--- config.mk ---
export PLATFORM = asap7
export DESIGN_NAME = serial_frame_tx
export DESIGN_NICKNAME = d
export VERILOG_FILES = /design/src/rtl/serial_frame_pkg.sv /design/src/rtl/serial_baud_cnt.sv /design/src/rtl/serial_frame_tx.sv
export SDC_FILE = /design/constraint.sdc
export NUM_CORES = 1
export LEC_CHECK = 0
export ABC_CLOCK_PERIOD_IN_PS = 360
export BUFFER_PORTS_ARGS = -buffer_cell BUFx2_ASAP7_75t_R
export CAP_MARGIN = 15
export CORE_MARGIN = 0.5
export CORE_UTILIZATION = 58
export CORNER = TC
export DETAILED_ROUTE_END_ITERATION = 10
export PLACE_DENSITY = 0.88
export SKIP_CTS_REPAIR_TIMING = 1
export SYNTH_ARGS = -nofsm -noshare
export SYNTH_HDL_FRONTEND = slang
export SYNTH_SLANG_ARGS = --single-unit
--- constraint.sdc ---
# times in ps, capacitances in fF
create_clock -name b -period 360 [get_ports b]
set_input_delay 54 -clock b [delete_from_list [all_inputs] [get_ports b]]
set_output_delay 54 -clock b [all_outputs]
set_load 1 [all_outputs]
--- src/rtl/serial_frame_pkg.sv ---
// Shared definitions for the serial frame transmitter and its matching receiver.
// Holds the frame FSM states, the parity-mode constants and a parity helper.
package serial_frame_pkg;

    typedef enum logic [2:0] {
        IDLE   = 3'd0,
        START  = 3'd1,
        DATA   = 3'd2,
        PARITY = 3'd3,
        STOP   = 3'd4
    } frame_state_e;

    localparam int unsigned PARITY_NONE = 0;
    localparam int unsigned PARITY_EVEN = 1;

    // Even-parity bit: XOR of all payload bits, zero-extended to 16 bits.
    function automatic logic even_parity16(input logic [15:0] i_v);
        return ^i_v;
    endfunction

endpackage

--- src/rtl/serial_baud_cnt.sv ---
// Bit-period down-counter: loads DIV-1, counts down to 0 and holds there.
// o_tc is high while the count reads 0, marking the last cycle of a bit period.
module serial_baud_cnt #(
    parameter int unsigned DIV = 16
) (
    input  logic i_clk,
    input  logic i_rst_n,
    input  logic i_load,
    output logic o_tc
);

    localparam int unsigned CW = (DIV > 1) ? $clog2(DIV) : 1;
    localparam logic [CW-1:0] LOAD_VAL = CW'(DIV - 1);

    logic [CW-1:0] r_cnt;

    always_ff @(posedge i_clk or negedge i_rst_n) begin
        if (!i_rst_n) begin
            r_cnt <= '0;
        end else if (i_load) begin
            r_cnt <= LOAD_VAL;
        end else if (r_cnt != '0) begin
            r_cnt <= r_cnt - CW'(1);
        end
    end

    assign o_tc = (r_cnt == '0);

endmodule

--- src/rtl/serial_frame_tx.sv ---
// Serial frame transmitter: start bit, LSB-first payload, optional even parity, 1-2 stop bits.
// Line and busy are registered from next-state so they change on the same edge as the FSM.
module serial_frame_tx
    import serial_frame_pkg::*;
#(
    parameter int unsigned DATA_W    = 8,
    parameter int unsigned DIV       = 16,
    parameter int unsigned PARITY_EN = PARITY_EVEN,
    parameter int unsigned STOP_BITS = 1
) (
    input  logic              b,
    input  logic              c,
    input  logic [DATA_W-1:0] tx_data,
    input  logic              tx_valid,
    output logic              tx_ready,
    output logic              o,
    output logic              busy
);

    localparam int unsigned IW = $clog2(DATA_W + 1);
    localparam logic [IW-1:0] LAST_IDX = IW'(DATA_W - 1);
    localparam logic STOP_LAST = (STOP_BITS == 2);

    frame_state_e      r_state, w_state_d;
    logic [DATA_W-1:0] r_shift, w_shift_d;
    logic [IW-1:0]     r_idx, w_idx_d;
    logic              r_stop_idx, w_stop_idx_d;
    logic              r_parity, w_parity_d;
    logic              r_o, w_o_d;
    logic              r_busy;
    logic              w_load;
    logic              w_tc;

    serial_baud_cnt #(
        .DIV(DIV)
    ) u_baud (
        .i_clk  (b),
        .i_rst_n(c),
        .i_load (w_load),
        .o_tc   (w_tc)
    );

    assign tx_ready = (r_state == IDLE);

    always_comb begin
        w_state_d    = r_state;
        w_shift_d    = r_shift;
        w_idx_d      = r_idx;
        w_stop_idx_d = r_stop_idx;
        w_parity_d   = r_parity;
        w_load       = 1'b0;
        w_o_d        = 1'b1;

        unique case (r_state)
            IDLE: begin
                if (tx_valid) begin
                    w_state_d    = START;
                    w_shift_d    = tx_data;
                    w_parity_d   = even_parity16(16'(tx_data));
                    w_idx_d      = '0;
                    w_stop_idx_d = 1'b0;
                    w_load       = 1'b1;
                end
            end
            START: begin
                if (w_tc) begin
                    w_state_d = DATA;
                    w_load    = 1'b1;
                end
            end
            DATA: begin
                if (w_tc) begin
                    w_load = 1'b1;
                    if (r_idx == LAST_IDX) begin
                        w_idx_d   = '0;
                        w_state_d = (PARITY_EN != 0) ? PARITY : STOP;
                    end else begin
                        w_idx_d   = r_idx + IW'(1);
                        w_shift_d = r_shift >> 1;
                    end
                end
            end
            PARITY: begin
                if (w_tc) begin
                    w_state_d = STOP;
                    w_load    = 1'b1;
                end
            end
            STOP: begin
                if (w_tc) begin
                    if (r_stop_idx == STOP_LAST) begin
                        w_state_d = IDLE;
                    end else begin
                        w_stop_idx_d = 1'b1;
                        w_load       = 1'b1;
                    end
                end
            end
            default: w_state_d = IDLE;
        endcase

        // Line value follows the state being entered, so o is aligned with the FSM.
        unique case (w_state_d)
            IDLE:    w_o_d = 1'b1;
            START:   w_o_d = 1'b0;
            DATA:    w_o_d = w_shift_d[0];
            PARITY:  w_o_d = w_parity_d;
            STOP:    w_o_d = 1'b1;
            default: w_o_d = 1'b1;
        endcase
    end

    always_ff @(posedge b or negedge c) begin
        if (!c) begin
            r_state    <= IDLE;
            r_shift    <= '0;
            r_idx      <= '0;
            r_stop_idx <= 1'b0;
            r_parity   <= 1'b0;
            r_o        <= 1'b1;
            r_busy     <= 1'b0;
        end else begin
            r_state    <= w_state_d;
            r_shift    <= w_shift_d;
            r_idx      <= w_idx_d;
            r_stop_idx <= w_stop_idx_d;
            r_parity   <= w_parity_d;
            r_o        <= w_o_d;
            r_busy     <= (w_state_d != IDLE);
        end
    end

    assign o    = r_o;
    assign busy = r_busy;

endmodule

--- asap7_excerpts/config.mk ---
# From asap7/config.mk (excerpt)
# The design's config.mk overrides what is set with ?=.
export DONT_USE_CELLS          = *x1p*_ASAP7* *xp*_ASAP7*
export DONT_USE_CELLS          += SDF* ICG*
export IO_PLACER_H             ?= M4
export IO_PLACER_V             ?= M5
export PLACE_DENSITY ?= 0.60
export MIN_ROUTING_LAYER       ?= M2
export MIN_CLK_ROUTING_LAYER   ?= M4
export MAX_ROUTING_LAYER       ?= M7
--- asap7_excerpts/tech.lef ---
# From asap7/lef/asap7_tech_1x_201209.lef (excerpt)
LAYER M2
  TYPE ROUTING ;
  DIRECTION HORIZONTAL ;
  WIDTH 0.018 ;
  PITCH 0.045 0.036 ;
END M2
LAYER M3
  TYPE ROUTING ;
  DIRECTION VERTICAL ;
  PITCH 0.036 ;
  WIDTH 0.018 ;
END M3
LAYER M4
  TYPE ROUTING ;
  DIRECTION HORIZONTAL ;
  PITCH 0.048 ;
  WIDTH 0.024 ;
END M4
LAYER M5
  TYPE ROUTING ;
  DIRECTION VERTICAL ;
  PITCH 0.048 ;
  WIDTH 0.024 ;
END M5
LAYER M6
  TYPE ROUTING ;
  DIRECTION HORIZONTAL ;
  PITCH 0.064 ;
  WIDTH 0.032 ;
END M6
LAYER M7
  TYPE ROUTING ;
  DIRECTION VERTICAL ;
  PITCH 0.064 ;
  WIDTH 0.032 ;
  TYPE ROUTING ;
  DIRECTION VERTICAL ;
END M7
# From asap7/lef/asap7sc7p5t_28_R_1x_220121a.lef (excerpt)
SITE asap7sc7p5t
  CLASS CORE ;
  SIZE 0.054 BY 0.270 ;
END asap7sc7p5t
--- asap7_excerpts/setRC.tcl ---
# From asap7/setRC.tcl (excerpt)
# Resistance in kohm and capacitance in fF, per um of wire. Final timing uses extracted values instead.
set_layer_rc -layer M2 -resistance 4.62311E-02 -capacitance 1.84542E-01
set_layer_rc -layer M3 -resistance 3.63251E-02 -capacitance 1.53955E-01
set_layer_rc -layer M4 -resistance 2.03083E-02 -capacitance 1.89434E-01
set_layer_rc -layer M5 -resistance 1.93005E-02 -capacitance 1.71593E-01
set_layer_rc -layer M6 -resistance 1.18619E-02 -capacitance 1.76146E-01
set_layer_rc -layer M7 -resistance 1.25311E-02 -capacitance 1.47030E-01
set_wire_rc -signal -resistance 3.23151E-02 -capacitance 1.73323E-01
set_wire_rc -clock -resistance 5.13971E-02 -capacitance 1.44549E-01
--- asap7_excerpts/cells.lib ---
/* Excerpt of the cell library that the flow read, with its values unchanged. It holds, for a
   selection of cell families, the type with the most instances after synthesis (run 1). It also
   covers part of the worst setup path after layout (run 1). Some of that path's arcs have their
   delay table, with only the index points near the path's slews and loads. Of an arc's conditions,
   only those that set its delay on the path are kept. The other tables are samples, cut to their
   first index points. All files have the units and conditions of the first. Other cells, attributes
   and tables are omitted. */
/* asap7/lib/NLDM/asap7sc7p5t_AO_RVT_TT_nldm_211120.lib.gz */
library (asap7sc7p5t_AO_RVT_TT_nldm_211120) {
  delay_model : table_lookup;
  capacitive_load_unit (1,ff);
  leakage_power_unit : "1pW";
  time_unit : "1ps";
  voltage_unit : "1V";
  nom_temperature : 25;
  nom_voltage : 0.7;
  operating_conditions (PVT_0P7V_25C) {
    process : 1;
    temperature : 25;
    voltage : 0.7;
  }
  lu_table_template (delay_template_7x7_x1) {
    variable_1 : input_net_transition;
    variable_2 : total_output_net_capacitance;
  }
  cell (AO221x1_ASAP7_75t_R) {
    area : 0.1458;
    pin (Y) {
      direction : output;
      function : "(A1 * A2) + (B1 * B2) + (C)";
      timing () {
        related_pin : "B1";
        timing_sense : positive_unate;
        timing_type : combinational;
        when : "(A1 * !A2 * B2 * !C)";
        cell_fall (delay_template_7x7_x1) {
          index_1 ("20, 40, 80, 160");
          index_2 ("0.72, 1.44, 2.88");
          values ( \
            "30.8034, 34.3809, 40.309", \
            "36.5942, 40.2273, 46.1038", \
            "44.5394, 48.2305, 54.4412", \
            "55.5984, 59.5933, 65.8996" \
          );
        }
      }
    }
    pin (A1) {
      direction : input;
      capacitance : 0.47191;
    }
    pin (A2) {
      direction : input;
      capacitance : 0.437606;
    }
    pin (B1) {
      direction : input;
      capacitance : 0.517836;
    }
    pin (B2) {
      direction : input;
      capacitance : 0.484954;
    }
    pin (C) {
      direction : input;
      capacitance : 0.481658;
    }
  }
  cell (AO221x2_ASAP7_75t_R) {
    area : 0.16038;
    leakage_power () {
      value : 168.177;
    }
    pin (Y) {
      direction : output;
      function : "(A1 * A2) + (B1 * B2) + (C)";
      timing () {
        related_pin : "A2";
        timing_sense : positive_unate;
        timing_type : combinational;
        when : "(A1 * B1 * !B2 * !C)";
        cell_fall (delay_template_7x7_x1) {
          index_1 ("5, 10, 20, 40");
          index_2 ("1.44, 2.88");
          values ( \
            "35.9629, 40.1167", \
            "37.2838, 41.4479", \
            "39.5156, 43.6819", \
            "43.5144, 47.6608" \
          );
        }
      }
    }
    pin (A1) {
      direction : input;
      capacitance : 0.47135;
    }
    pin (A2) {
      direction : input;
      capacitance : 0.437134;
    }
    pin (B1) {
      direction : input;
      capacitance : 0.517559;
    }
    pin (B2) {
      direction : input;
      capacitance : 0.484716;
    }
    pin (C) {
      direction : input;
      capacitance : 0.481283;
    }
  }
  cell (AOI21x1_ASAP7_75t_R) {
    area : 0.11664;
    pin (Y) {
      direction : output;
      function : "(!A1 * !B) + (!A2 * !B)";
      timing () {
        related_pin : "A2";
        timing_sense : negative_unate;
        timing_type : combinational;
        cell_fall (delay_template_7x7_x1) {
          index_1 ("20, 40, 80");
          index_2 ("1.44, 2.88, 5.76");
          values ( \
            "13.3614, 17.7008, 25.9404", \
            "16.7794, 21.8327, 30.7354", \
            "21.5903, 27.9274, 38.5339" \
          );
        }
      }
    }
    pin (A1) {
      direction : input;
      capacitance : 1.11252;
    }
    pin (A2) {
      direction : input;
      capacitance : 0.963289;
    }
    pin (B) {
      direction : input;
      capacitance : 1.13437;
    }
  }
}
/* asap7/lib/NLDM/asap7sc7p5t_INVBUF_RVT_TT_nldm_220122.lib.gz */
library (asap7sc7p5t_INVBUF_RVT_TT_nldm_211120) {
  cell (INVx1_ASAP7_75t_R) {
    area : 0.04374;
    leakage_power () {
      value : 51.1588;
    }
    pin (Y) {
      direction : output;
      function : "!A";
    }
    pin (A) {
      direction : input;
      capacitance : 0.619928;
    }
  }
}
/* asap7/lib/NLDM/asap7sc7p5t_SEQ_RVT_TT_nldm_220123.lib */
library (asap7sc7p5t_SEQ_RVT_TT_nldm_220123) {
  lu_table_template (delay_template_7x7) {
    variable_1 : input_net_transition;
    variable_2 : total_output_net_capacitance;
  }
  power_lut_template (passive_power_template_7x1) {
    variable_1 : input_transition_time;
  }
  cell (DFFASRHQNx1_ASAP7_75t_R) {
    area : 0.37908;
    leakage_power () {
      value : 288.555;
    }
    pin (QN) {
      direction : output;
      function : "IQN";
      timing () {
        related_pin : "CLK";
        timing_sense : non_unate;
        timing_type : rising_edge;
        cell_rise (delay_template_7x7) {
          index_1 ("10, 20, 40, 80");
          index_2 ("1.44, 2.88, 5.76");
          values ( \
            "58.1956, 66.7304, 80.8384", \
            "61.5683, 70.0939, 84.197", \
            "67.1315, 75.668, 89.7751", \
            "75.034, 83.5705, 97.6775" \
          );
        }
      }
    }
    pin (CLK) {
      direction : input;
      capacitance : 0.462899;
      internal_power () {
        when : "(!D * !RESETN * !SETN * !QN)";
        rise_power (passive_power_template_7x1) {
          index_1 ("5, 10");
          values ( \
            "0.267014, 0.264108" \
          );
        }
      }
    }
    pin (D) {
      direction : input;
      capacitance : 0.561679;
    }
    pin (RESETN) {
      direction : input;
      capacitance : 0.73979;
    }
    pin (SETN) {
      direction : input;
      capacitance : 1.07945;
    }
    ff (IQN,IQNN) {
      clear : "!SETN";
      clocked_on : "CLK";
      next_state : "!D";
      preset : "!RESETN";
    }
  }
}
/* asap7/lib/NLDM/asap7sc7p5t_SIMPLE_RVT_TT_nldm_211120.lib.gz */
library (asap7sc7p5t_SIMPLE_RVT_TT_nldm_211120) {
  lu_table_template (delay_template_7x7_x1) {
    variable_1 : input_net_transition;
    variable_2 : total_output_net_capacitance;
  }
  power_lut_template (power_template_7x7_x1) {
    variable_1 : input_transition_time;
    variable_2 : total_output_net_capacitance;
  }
  cell (AND3x1_ASAP7_75t_R) {
    area : 0.08748;
    leakage_power () {
      value : 100.76;
    }
    pin (Y) {
      direction : output;
      function : "(A * B * C)";
    }
    pin (A) {
      direction : input;
      capacitance : 0.589755;
    }
    pin (B) {
      direction : input;
      capacitance : 0.553015;
    }
    pin (C) {
      direction : input;
      capacitance : 0.55229;
    }
  }
  cell (AND4x1_ASAP7_75t_R) {
    area : 0.10206;
    pin (Y) {
      direction : output;
      function : "(A * B * C * D)";
      timing () {
        related_pin : "D";
        timing_sense : positive_unate;
        timing_type : combinational;
        cell_rise (delay_template_7x7_x1) {
          index_1 ("10, 20, 40, 80");
          index_2 ("5.76, 11.52, 23.04");
          values ( \
            "53.9234, 77.0467, 122.586", \
            "55.4628, 78.6047, 124.145", \
            "58.1706, 81.3226, 126.866", \
            "62.5208, 85.8363, 131.424" \
          );
        }
      }
    }
    pin (A) {
      direction : input;
      capacitance : 0.59462;
    }
    pin (B) {
      direction : input;
      capacitance : 0.552521;
    }
    pin (C) {
      direction : input;
      capacitance : 0.549304;
    }
    pin (D) {
      direction : input;
      capacitance : 0.567779;
    }
  }
  cell (AND4x2_ASAP7_75t_R) {
    area : 0.11664;
    pin (Y) {
      direction : output;
      function : "(A * B * C * D)";
      timing () {
        related_pin : "C";
        timing_sense : positive_unate;
        timing_type : combinational;
        cell_rise (delay_template_7x7_x1) {
          index_1 ("40, 80");
          index_2 ("1.44, 2.88");
          values ( \
            "41.8059, 46.535", \
            "47.6268, 52.4955" \
          );
        }
      }
    }
    pin (A) {
      direction : input;
      capacitance : 0.594102;
    }
    pin (B) {
      direction : input;
      capacitance : 0.551155;
    }
    pin (C) {
      direction : input;
      capacitance : 0.548683;
    }
    pin (D) {
      direction : input;
      capacitance : 0.565816;
    }
  }
  cell (XNOR2x2_ASAP7_75t_R) {
    area : 0.16038;
    leakage_power () {
      value : 236.537;
    }
    pin (Y) {
      direction : output;
      function : "(A * B) + (!A * !B)";
      internal_power () {
        related_pin : "B";
        when : "!A";
        rise_power (power_template_7x7_x1) {
          index_1 ("5, 10");
          index_2 ("1.44, 2.88, 5.76");
          values ( \
            "0.489691, 0.497529, 0.505231", \
            "0.485732, 0.493245, 0.500665" \
          );
        }
      }
    }
    pin (A) {
      direction : input;
      capacitance : 0.972655;
    }
    pin (B) {
      direction : input;
      capacitance : 0.940348;
    }
  }
}
# Yosys cells after proc, flatten, opt, wreduce, memory -nomap -nowiden
# Index checks and enable logic that the tools add are counted.
# Widths: inputs -> output; s select.
word_totals:
  regBits: 23
  input_bits: 11
  wordCells: 64
op_classes:
  add_sub_neg: 2
  n_eq_ne: 12
  mux: 29
  reduce_logical: 12
op_table:
  columns: ["operator", "n"]
  rows:
  - ["$mux 8", 3]
  - ["$mux 3", 7]
  - ["$mux 4", 5]
  - ["$pmux 8 s2", 1]
  - ["$reduce_xor 16->1", 1]
  - ["$pmux 3 s5", 1]
  - ["$eq 3x2->1 const B", 4]
  - ["$mux 1", 8]
  - ["$pmux 4 s2", 1]
  - ["$eq 3x1->1 const B", 2]
  - ["$pmux 1 s3", 2]
  - ["$reduce_and 3->1", 2]
  - ["$reduce_bool 2->1", 3]
  - ["$add 4x1->4 const B", 1]
  - ["$eq 4x3->1 const B", 1]
  - ["$logic_not 4->1", 1]
  - ["$ne 2x1->1 const B", 2]
  - ["$ne 2x2->1 const B", 2]
  - ["$reduce_and 4->1", 1]
  - ["$reduce_bool 4->1", 1]
  - ["$sub 4x1->4 const B", 1]
  - ["$eq 3x3->1 const B", 1]
  - ["$logic_not 3->1", 1]
  - ["$reduce_bool 3->1", 1]
  - ["other kinds (2)", 2]

# Depth between registers and ports, before layout
# Gate-level depths: netlist (run 1).
depth:
  word_depth: 6
  ltp_mapped: 8
  depth_no_buf: 5

# Cells and area by module
# From an unflattened synthesis (run 1), not the netlist that was laid out.
hier_totals:
  cells_unflattened: 120
  hier_area_um2: 17.992
by_module_without_submodules:
  columns: ["mod", "instances", "cells_each", "area_per_inst_um2", "seq_area_each_um2"]
  rows:
  - ["serial_frame_tx", 1, 101, 14.770, 6.823]
  - ["serial_baud_cnt", 1, 19, 3.222, 1.516]

# Worst setup path before layout (run 1)
# OpenSTA, ideal clock, no wires.
synth_timing:
  path_kind: "register to register"
  from: "register u_baud.r_cnt[1]"
  to: "register r_o, in the netlist o"
  setup_time_ps: 8.6
  t_arrival_ps: 277.7
  required_time_ps: 351.4
  path_slack_ps: 73.7
  path_stages_with_launch: 9
  synth_period_minus_slack_ps: 286.3
  path_cell_list: "DFFASRHQNx1 > BUFx6f > AND4x2 > AND4x1 > BUFx6f > AOI21x1 > AO221x1 > BUFx6f > AO221x2"
synth_via:
  elab_cells_between_ends: 12
  cone_classes: "3 x eq/ne; 8 x mux; 1 x reduce/logical"
synth_lines:
  columns: ["element", "line_no", "text"]
  rows:
  - ["from (decl)", "serial_baud_cnt.sv:15", "logic [CW-1:0] r_cnt;"]
  - ["from (signal assigned)", "serial_baud_cnt.sv:23", "r_cnt <= r_cnt - CW'(1);"]
  - ["$logic_not 4->1", "serial_baud_cnt.sv:27", "assign o_tc = (r_cnt == '0);"]
  - ["$mux 8", "serial_frame_tx.sv:72", "if (w_tc) begin"]
  - ["$pmux 8 s2", "serial_frame_tx.sv:54", "unique case (r_state)"]
  - ["named net w_shift_d[0]", "serial_frame_tx.sv:25", "logic [DATA_W-1:0] r_shift, w_shift_d;"]
  - ["$pmux 1 s3", "serial_frame_tx.sv:103", "unique case (w_state_d)"]
  - ["named net w_o_d", "serial_frame_tx.sv:29", "logic r_o, w_o_d;"]
  - ["to (signal assigned)", "serial_frame_tx.sv:128", "r_o <= w_o_d;"]
  - ["to (decl)", "serial_frame_tx.sv:29", null]
# The timed path passes the listed nets, and every way through them passes these cells. The select of a mux whose other input is x is not followed.
# A chain may end at the register's enable or synchronous reset.

# Final worst setup path (run 1)
layout_timing:
  from: "register u_baud.r_cnt[1]"
  to: "register r_o, in the netlist o"
layout_via:
  elab_chain_len: 5
  elab_cells_between_ends: 12
  cone_classes: "3 x eq/ne; 8 x mux; 1 x reduce/logical"
layout_rtl:
  columns: ["element", "line_no"]
  rows:
  - ["$logic_not 4->1 *", "serial_baud_cnt.sv:27"]
  - ["$mux 3 (on tied branches)", null]
  - ["$pmux 3 s5", "serial_frame_tx.sv:54"]
  - ["$eq 3x2->1 or $eq 3x1->1 (tied branches)", "serial_frame_tx.sv:103"]
  - ["$pmux 1 s3 *", "serial_frame_tx.sv:103"]
  - ["named net w_o_d", "serial_frame_tx.sv:29"]
# Mark *: on every way through the listed nets, which the timed path passes. The rest lies on a longest branch. The select of a mux whose other input is x is not followed.

# Cells and area after synthesis (run 1), for the excerpt's cell types
synth_cells_by_type:
  columns: ["cell", "n", "total_area_um2"]
  rows:
  - ["DFFASRHQNx1", 22, 8.340]
  - ["INVx1", 17, 0.744]
  - ["AND3x1", 10, 0.875]
  - ["XNOR2x2", 8, 1.283]
  - ["AO221x2", 6, 0.962]
  - ["AO221x1", 2, 0.292]
  - ["AOI21x1", 2, 0.233]
  - ["AND4x2", 1, 0.117]
  - ["AND4x1", 1, 0.102]
  - ["types not in the excerpt (19)", 48, 4.928]
  - ["total", 117, 17.875]

# Worst setup path after layout (run 1), arc by arc
# With extracted wires. A load is pins plus wire; the timer also models wire resistance, so a delay can differ from the table's value at that load.
layout_path_start:
  path_kind: "register to register"
  launch_clk_at_ps: 46.0
layout_path_arcs:
  columns: ["cell", "pins", "edges", "input_wire_delay_ps", "in_slew_ps", "fanout", "load_cap_fF", "cell_delay_ps", "out_arrival_ps"]
  rows:
  - ["DFFASRHQNx1", "CLK to QN", "rise to rise", 0.0, 33.3, 6, 5.37, 85.5, 131.5]
  - ["AND4x2", "C to Y", "rise to rise", 0.5, 62.2, 4, 2.81, 49.5, 181.5]
  - ["AND4x1", "D to Y", "rise to rise", 0.3, 23.7, 10, 7.25, 61.6, 243.4]
  - ["AOI21x1", "A2 to Y", "rise to fall", 0.6, 73.0, 7, 4.58, 32.7, 276.6]
  - ["AO221x1", "B1 to Y", "fall to fall", 0.4, 46.5, 2, 1.08, 39.7, 316.8]
  - ["AO221x2", "A2 to Y", "fall to fall", 0.1, 15.0, 1, 0.71, 36.3, 353.1]
layout_capture:
  t_arrival_ps: 353.2
  required_time_ps: 401.9
  path_slack_ps: 48.7

==> run summary, run 1 <==
Power Total - 87.9 uW
Starting DRC count in detailed routing - 27
RSZ-0062 raised after global routing - false
CP Data Required Time - 402 ps
Endpoint type of the worst setup path - flip-flop
M3 WL - 137 um
# H-tree levels - 1
Share of the synthesized area in the top cell type - 46.7%
Synthesized area per cell - 0.153 um^2
Die Y - 6.55 um
Total GRT Usage - 8.02%
Buffers added on ports - 13
Total I/O pin count - 14
Average routed wire per standard cell - 1.39 um
Synth top area cells - DFFASRHQNx1, XNOR2x2, AO221x2
Max-slew headroom - 70.8%
Max-cap violations - 0
DRT Pass-1 Iters - 3
Fin crit period - 311 ps
Pwr/cell area - 4360 nW/um^2
Pin count of the biggest net entering global routing - 23
Worst Tran Pin Value - 93.3 ps
CORE AREA - 29.7 um^2
Cell area after synthesis - 17.9 um^2
Root Buffer - BUFx2
Slowest stage delay, CP - 86 ps
CTS Buf Count - 3
Clk sinks - 22
Area growth syn-to-layout - 12.6%
Worst-path maximum fanout - 10
Fraction of layout cells with a size suffix above 1 - 29.5%
Main synth FF type - DFFASRHQNx1
Remaining antenna violation count - 0
Total Neg Setup Slack - 0 ps
Period utilisation layout - 86.5%
Skew-Pair Late Insertion Delay - 46 ps
CTS tree - done
Gpl congestion - 0.512
Nets - 159
Ys async rst share - 100%
Maximum vdd ir drop - 0.00350 V
Setup Viol. Count Final - 0
Slowest-stage cell, CP - DFFASRHQNx1
First-pass GRT wire length - 425 um
Clk buf depth - 2
Post-synthesis sequential area ratio - 46.7%
Area leader, netlist - DFFASRHQNx1
Worst hold path type - input pin to asynchronous set/reset pin
CTS clk-pin slew, worst paths - 33 ps
CP startpoint kind - flip-flop
DR vias/cell - 5.91
Worst EP arrival - 353 ps
M4 wire len - 24 um
Commonest cells post-synth - DFFASRHQNx1, INVx1, AND3x1
Distinct cell type count after synthesis - 28
Leak - 0.0144 uW
Gr ovfl total - 0
Fillers - 139
DPL Wire Length - 213 um
Fmax - 3210 MHz
Vias - 1100
Final Hold Vio Count - 0
Outcome - finished clean
Die Width - 6.55 um
Number of diodes - 0
Yosys reg bits - 22
Worst Skew - 4.34 ps
Ys Warns - 1
Post-synthesis cell count - 117
Vias in the first global route - 1057
Initial Utilization - 60.1%
Die ar. - 42.9 um^2
FP Rows - 20
Max Slew Vio Count - 0
CP Class - flip-flop to flip-flop
DR DRC count - 0
Cells along the critical path - AND4x2 > AND4x1 > AOI21x1 > AO221x1 > AO221x2
Total wire length - 259 um
Top-count cell post-synth - DFFASRHQNx1
M2 WL - 91 um
-- flip-flops by register name, summed over array words and instances (netlist names) --
name and flops:
u_baud.r_cnt 4, r_shift 8, busy 1, r_parity 1
r_state 3, r_idx 4, o 1
-- area by class of cell --
cell class	count	area, um^2	share of cell area (%)
clock buffer	3	0.219	1.09
inverter	17	0.744	3.69
multi-input combinational	68	7.67	38.1
sequential	22	8.34	41.4
tap	40	1.17	5.79
tie	22	0.962	4.78
timing repair buffer	14	1.04	5.14
-- critical path: cells and delay by family, from the launching register on --
family	cells	cell delay, ps
AOI/OAI and AO/OA	3	109
DFF	1	86
and+or+nand+nor	2	111
-- cells by family (layout without fill, tap and decap cells) --
family | count (synthesis) | in the layout | share of synthesized area (%)
AND/OR/NAND/NOR | 36 | 36 | 18.9
AO/OA/AOI/OAI | 23 | 23 | 15.9
other | 1 | 22 | 0.245
XOR/XNOR | 9 | 9 | 8.08
buffers and inverters | 26 | 34 | 10.2
flip-flops | 22 | 22 | 46.7
-- cell usage in the layout, fill, tap and decap left out, drive strengths merged --
master	count
BUF	17
AND3	10
AO221	8
AO21	4
XOR2	1
OR5	1
DFFASRHQN	22
NAND2	5
OA21	3
OAI21	2
OR4	1
NOR2	5
OR2	2
OR3	5
NOR3	1
AOI21	2
AO32	2
XNOR2	8
AND4	2
NAND3	1
INV	17
TIEHI	22
OA211	2
AND2	3
-- worst paths after layout --
path,slack (ps),end,cells past startpoint,startpoint
worst min register to register,68,r_parity$_DFF_PN0_,2,r_parity$_DFF_PN0_
max in group asynchronous,294,o$_DFF_PN1_,1,c
worst max-delay path,49,o$_DFF_PN1_,5,u_baud.r_cnt[1]$_DFFE_PN0P_
min in group b,30,r_shift[7]$_DFFE_PN0P_,2,tx_valid
worst max register to register,49,o$_DFF_PN1_,5,u_baud.r_cnt[1]$_DFFE_PN0P_
worst min-delay path,14,u_baud.r_cnt[2]$_DFFE_PN0P_,1,c
-- report_power, final --
group          switching (uW)  total (uW)  internal (uW)
Clock                    19.2        28.0           8.74
Combinational            5.75        12.1           6.30
Sequential                  0        47.8           47.8
Total                    25.0        87.9           62.9
-- routing by layer --
layer  vias to the layer above  global-route usage (%)  part of all wire (%)
M1                         431                       -                     -
M2                         594                    18.5                    35
M3                          62                    16.9                    53
M4                          13                    1.60                   9.3
M5                           0                    2.27                   2.3
M6                           0                       0                     0
M7                           -                       0                     0
-- through the flow --
| stage | instances | area, um^2 | hold WS [ps] | setup WS, ps | utilization [%] |
|---|---|---|---|---|---|
| after global placement | 183 | 19.9 | 69.9 | 62.0 | 67.0 |
| after global routing | 186 | 20.1 | 13.5 | 42.2 | 67.7 |
| after floorplan | 138 | 18.8 | 27.3 | 73.7 | - |
| after detailed placement | 183 | 19.9 | 71.3 | 56.8 | 67.0 |
| after CTS | 186 | 20.1 | 14.3 | 51.2 | 67.7 |
| final | 186 | 20.1 | 13.8 | 48.7 | 67.7 |
(Power assumes the default switching activity.)
==> run 2: changes to the inputs <==
- MAX_ROUTING_LAYER: not set -> M5
==> run 2 against run 1 <==
Effect of this change:
- clock power about the same
- first-iteration DRC count decreased by 33%
- non-clock buffer count unchanged
- critical path depth unchanged
- count of clock-buffer cells in the layout unchanged
- global-route usage increased by 2.7 points
- via count increased by 3.9%
- largest cell class unchanged
- highest routed layer unchanged
- critical path type unchanged
==> run summary, run 2 (synthesized netlist as in run 1, its figures left out) <==
Gpl congestion - 0.513 (+0.27%)
CP startpoint kind - flip-flop
Worst EP arrival - 352 ps (about the same)
Leak - 0.0144 uW (unchanged)
Fmax - 3230 MHz (+0.67%)
Max Slew Vio Count - 0 (unchanged)
DPL Wire Length - 210 um (-1.0%)
Maximum vdd ir drop - 0.00358 V (+2.3%)
CORE AREA - 29.7 um^2 (unchanged)
Worst Skew - 4.72 ps (+0.387 ps)
Die Width - 6.55 um (unchanged)
Hold slack - 13.0 ps (-0.886 ps)
P_sw - 25.1 uW (+0.40%)
Slowest stage delay, CP - 86 ps (about the same)
Fin crit period - 309 ps (-2.07 ps)
First-pass GRT wire length - 444 um (+4.5%)
Final Util - 67.7% (unchanged)
Total wire length - 258 um (-0.39%)
CTS clk-pin slew, worst paths - 34 ps (about the same)
Power Total - 88.0 uW (about the same)
Final Hold Vio Count - 0 (unchanged)
Nets - 159 (unchanged)
Pwr/cell area - 4370 nW/um^2 (about the same)
Power share of the clock group - 32.0% (+0.2 points)
Worst Tran Pin Value - 91.9 ps (-1.45 ps)
Root Buffer - BUFx2
Max-slew headroom - 71.3% (+0.45 points)
Total I/O pin count - 14 (unchanged)
Max reg flops - 8 (unchanged)
Die ar. - 42.9 um^2 (unchanged)
Setup Viol. Count Final - 0 (unchanged)
Slowest-stage cell, CP - DFFASRHQNx1
Endpoint type of the worst setup path - flip-flop
Period utilisation layout - 85.9% (-0.58 points)
Gate power share - 13.6% (about the same)
CTS Buf Count - 3 (unchanged)
Clk sinks - 22 (unchanged)
Clk buf depth - 2 (unchanged)
Vias - 1143 (+3.9%)
Most frequent cells in the layout - DFFASRHQNx1, TIEHIx1, INVx1, BUFx2, AND3x1
Area growth syn-to-layout - 12.6% (unchanged)
Remaining antenna violation count - 0 (unchanged)
Buffers added on ports - 13 (unchanged)
Max-cap violations - 0 (unchanged)
Die Y - 6.55 um (unchanged)
Average routed wire per standard cell - 1.39 um (-0.39%)
DR vias/cell - 6.15 (+3.9%)
Outcome - finished clean
Reg-to-reg startpoint - u_baud.r_cnt[1]$_DFFE_PN0P_
Skew-Pair Late Insertion Delay - 47 ps (about the same)
FP Rows - 20 (unchanged)
Starting DRC count in detailed routing - 18 (-33%)
Switching Share - 28.5% (+0.088 points)
Internal power - 62.9 uW (about the same)
CP Data Required Time - 403 ps (about the same)
Total GRT Usage - 10.8% (+2.7 points)
Pin count of the biggest net entering global routing - 23 (unchanged)
Initial Utilization - 60.1% (unchanged)
RSZ-0062 raised after global routing - false
Gr ovfl total - 0 (unchanged)
Worst-path maximum fanout - 10 (unchanged)
Critical Path Start - u_baud.r_cnt[1]$_DFFE_PN0P_
DR DRC count - 0 (unchanged)
Cells along the critical path - AND4x2 > AND4x1 > AOI21x1 > AO221x1 > AO221x2
Number of diodes - 0 (unchanged)
Largest regs - r_shift: 8 flops, r_idx: 4 flops, u_baud.r_cnt: 4 flops
Worst hold path type - input pin to asynchronous set/reset pin
CTS tree - done
# H-tree levels - 1 (unchanged)
DRT Pass-1 Iters - 3 (unchanged)
Vias in the first global route - 1095 (+3.6%)
CP Class - flip-flop to flip-flop
Fillers - 135 (-2.9%)
Flop pwr share - 54.4% (about the same)
Reg with most FFs - r_shift
Total Neg Setup Slack - 0 ps (unchanged)
Fraction of layout cells with a size suffix above 1 - 29.5% (unchanged)
==> run 2: cell counts in the layout (fill, tap and decap cells not counted) <==
No cell type changed its count.
==> run 2: cell type report <==
cell class / instances / area, um^2 / area share (%)
well taps: 40 / 1.17 / 5.79
tie cells: 22 / 0.962 / 4.78
repair buffers: 14 / 1.04 / 5.14
clock buffers: 3 / 0.219 / 1.09
multi-input cells: 68 / 7.67 / 38.1
inverters: 17 / 0.744 / 3.69
flip-flops and latches: 22 / 8.34 / 41.4
==> run 2: worst paths after layout <==
check                                               to  slack (ps)  cells after the start
max                                        o$_DFF_PN1_          51                      5
min in group b                  r_shift[7]$_DFFE_PN0P_          29                      2
max in group asynchronous                  o$_DFF_PN1_         296                      1
min                        u_baud.r_cnt[1]$_DFFE_PN0P_          13                      1
min reg2reg                         r_parity$_DFF_PN0_          68                      2
max reg2reg                                o$_DFF_PN1_          51                      5
==> run 2: power by group through the flow <==
stage	Combinational, uW	Sequential, uW	Clock (uW)
3_5_place_dp	12.0	49.6	0
4_1_cts	12.0	47.8	28.5
6_report	12.0	47.8	28.2
3_3_place_gp	11.8	49.6	0
2_1_floorplan	7.83	49.6	0
5_1_grt	12.6	47.8	30.4
==> run 2: critical path, delay by kind of cell (launching register included) <==
family | cells | cell delay (ps)
simple gates | 2 | 110
flops | 1 | 86
compound gates | 3 | 107
==> run 2: per-stage QoR <==
stage	cell area, um^2	worst slack (ps)	std cells
after floorplan	18.8	73.7	138
after global placement	19.9	61.7	183
after detailed placement	19.9	59.1	183
after CTS	20.1	53.4	186
after global routing	20.1	44.0	186
final	20.1	50.8	186
==> run 2: routing by layer <==
| metal | global-route usage [%] | routed length (um) |
|---|---|---|
| M7 | - | 0 |
| M6 | - | 0 |
| M5 | 2.68 | 7 |
| M4 | 1.80 | 23 |
| M3 | 16.9 | 134 |
| M2 | 19.2 | 93 |
==> run 3: changes to the inputs <==
- ABC_CLOCK_PERIOD_IN_PS: 360 -> 365
- CORE_UTILIZATION: 58 -> 62
- PLACE_DENSITY: 0.88 -> 0.93
- clock period: 360 -> 365 ps (I/O delays scaled with it)
==> run 3 against run 2 <==
Effect of this change:
- power decreased by 0.59%
- cell area is 0.29% lower
- cell count down 1.1%
- die area decreased by 5.5%
- sequential power is 1% lower
- core utilization up 6.3 points
- clock power about the same
- combinational power is essentially flat
- routed wire length rose by 5.8%
- clock skew down 0.67 ps
- worst setup slack better by 1.6 ps
- global-route usage up 0.93 points
- largest power group unchanged
==> run summary, run 3 (synthesized netlist as in run 1, its figures left out) <==
Pwr/cell area - 4350 nW/um^2 (-0.31%)
Clk buf depth - 2 (unchanged)
DPL Wire Length - 214 um (+1.6%)
# H-tree levels - 1 (unchanged)
Fillers - 147 (+8.9%)
Max-cap violations - 0 (unchanged)
Average routed wire per standard cell - 1.48 um (+7.0%)
Cells along the critical path - AND4x2 > AND4x1 > AOI21x1 > AO221x1 > AO221x2
Number of diodes - 0 (unchanged)
Final Util - 74.0% (+6.3 points)
Maximum vdd ir drop - 0.00296 V (-17%)
Die ar. - 40.6 um^2 (-5.5%)
Reg-to-reg startpoint - u_baud.r_cnt[1]$_DFFE_PN0P_
Gpl congestion - 0.547 (+6.6%)
CTS tree - done
Leak - 0.0144 uW (unchanged)
Nets - 159 (unchanged)
Post-Place Setup Slack - 60.4 ps (+1.35 ps)
Worst EP arrival - 357 ps (+5 ps)
Largest regs - r_shift: 8 flops, r_idx: 4 flops, u_baud.r_cnt: 4 flops
Worst Tran Pin Value - 92.8 ps (+0.917 ps)
First-pass GRT wire length - 470 um (+5.9%)
Area growth syn-to-layout - 12.3%
Setup ws final - 52.5 ps (+1.65 ps)
Skew-Pair Late Insertion Delay - 47 ps (about the same)
CP Class - flip-flop to flip-flop
DRT Pass-1 Iters - 3 (unchanged)
Worst Skew - 4.05 ps (-0.669 ps)
Max-slew headroom - 71.0% (-0.29 points)
Die Y - 6.37 um (-2.8%)
Worst-path maximum fanout - 10 (unchanged)
Gr ovfl total - 0 (unchanged)
Total GRT Usage - 11.7% (+0.93 points)
Max reg flops - 8 (unchanged)
Slowest stage delay, CP - 86 ps (about the same)
CP startpoint kind - flip-flop
Initial Utilization - 65.8% (+5.7 points)
CTS Buf Count - 3 (unchanged)
Total wire length - 273 um (+5.8%)
Setup Viol. Count Final - 0 (unchanged)
Remaining antenna violation count - 0 (unchanged)
DR DRC count - 0 (unchanged)
CP Data Required Time - 409 ps (+7 ps)
Vias in the first global route - 1119 (+2.2%)
Worst path bufs/invs - 0 (unchanged)
Starting DRC count in detailed routing - 33 (+15)
Power Total - 87.4 uW (-0.59%)
Total I/O pin count - 14 (unchanged)
Period utilisation layout - 85.6% (-0.26 points)
Outcome - finished clean
Reg with most FFs - r_shift
CTS clk-pin slew, worst paths - 33 ps (about the same)
Fraction of layout cells with a size suffix above 1 - 29.5% (unchanged)
Cell family with most CP delay - simple AND/OR/NAND/NOR gates
Fmax - 3200 MHz (-1.1%)
Clk sinks - 22 (unchanged)
Die Width - 6.37 um (-2.8%)
Final Hold Vio Count - 0 (unchanged)
Max Slew Vio Count - 0 (unchanged)
Vias - 1146 (+0.26%)
CORE AREA - 27.1 um^2 (-8.7%)
Root Buffer - BUFx2
RSZ-0062 raised after global routing - false
Fin crit period - 313 ps (+3.35 ps)
Worst hold path type - input pin to asynchronous set/reset pin
Reg2reg setup slack - 52 ps (+2 ps)
Total Neg Setup Slack - 0 ps (unchanged)
DR vias/cell - 6.23 (+1.4%)
Most frequent cells in the layout - DFFASRHQNx1, TIEHIx1, INVx1, BUFx2, AND3x1
Pin count of the biggest net entering global routing - 23 (unchanged)
FP Rows - 19 (-5.0%)
Endpoint type of the worst setup path - flip-flop
Worst r2r dst - o$_DFF_PN1_
Buffers added on ports - 13 (unchanged)
Slowest-stage cell, CP - DFFASRHQNx1
Reg2Reg Depth - 5 (unchanged)
## run 3: report_power, final
group | switching (uW) | internal (uW)
sequential | 0 | 47.1
clock | 19.8 | 8.62
combinational | 5.61 | 6.21
total | 25.4 | 62.0
## run 3: worst max path at each step
stage	startpoint	to	depth (start not counted)
final	u_baud.r_cnt[1]$_DFFE_PN0P_	o$_DFF_PN1_	5
after CTS	u_baud.r_cnt[1]$_DFFE_PN0P_	o$_DFF_PN1_	5
after global placement	u_baud.r_cnt[1]$_DFFE_PN0P_	o$_DFF_PN1_	5
after floorplan	u_baud.r_cnt[1]$_DFFE_PN0P_	o$_DFF_PN1_	8
after detailed placement	u_baud.r_cnt[1]$_DFFE_PN0P_	o$_DFF_PN1_	5
after global routing	u_baud.r_cnt[1]$_DFFE_PN0P_	o$_DFF_PN1_	5
## run 3: final cells by class
cell class	instances	area, um^2	area share, %
flip-flops and latches	22	8.34	41.5
multi-input cells	68	7.67	38.2
well taps	38	1.11	5.52
repair buffers	14	1.04	5.16
tie cells	22	0.962	4.79
inverters	17	0.744	3.70
clock buffers	3	0.219	1.09
## run 3: metrics by stage
| step | cells | hold slack [ps] | cell area (um^2) |
|---|---|---|---|
| after floorplan | 138 | 28.1 | 18.8 |
| after global placement | 181 | 68.5 | 19.9 |
| after global routing | 184 | 13.8 | 20.1 |
| final | 184 | 13.5 | 20.1 |
| after detailed placement | 181 | 70.2 | 19.9 |
| after CTS | 184 | 14.4 | 20.1 |
## run 3: routing by layer
layer | wire (um) | part of all wire [%] | up-vias | global-route usage (%)
M1 | - | - | 431 | -
M2 | 90 | 33 | 623 | 20.2
M3 | 146 | 53 | 79 | 18.9
M4 | 27 | 9.9 | 13 | 2.15
M5 | 8 | 2.9 | 0 | 2.84
M6 | 0 | 0 | 0 | -
M7 | 0 | 0 | - | -
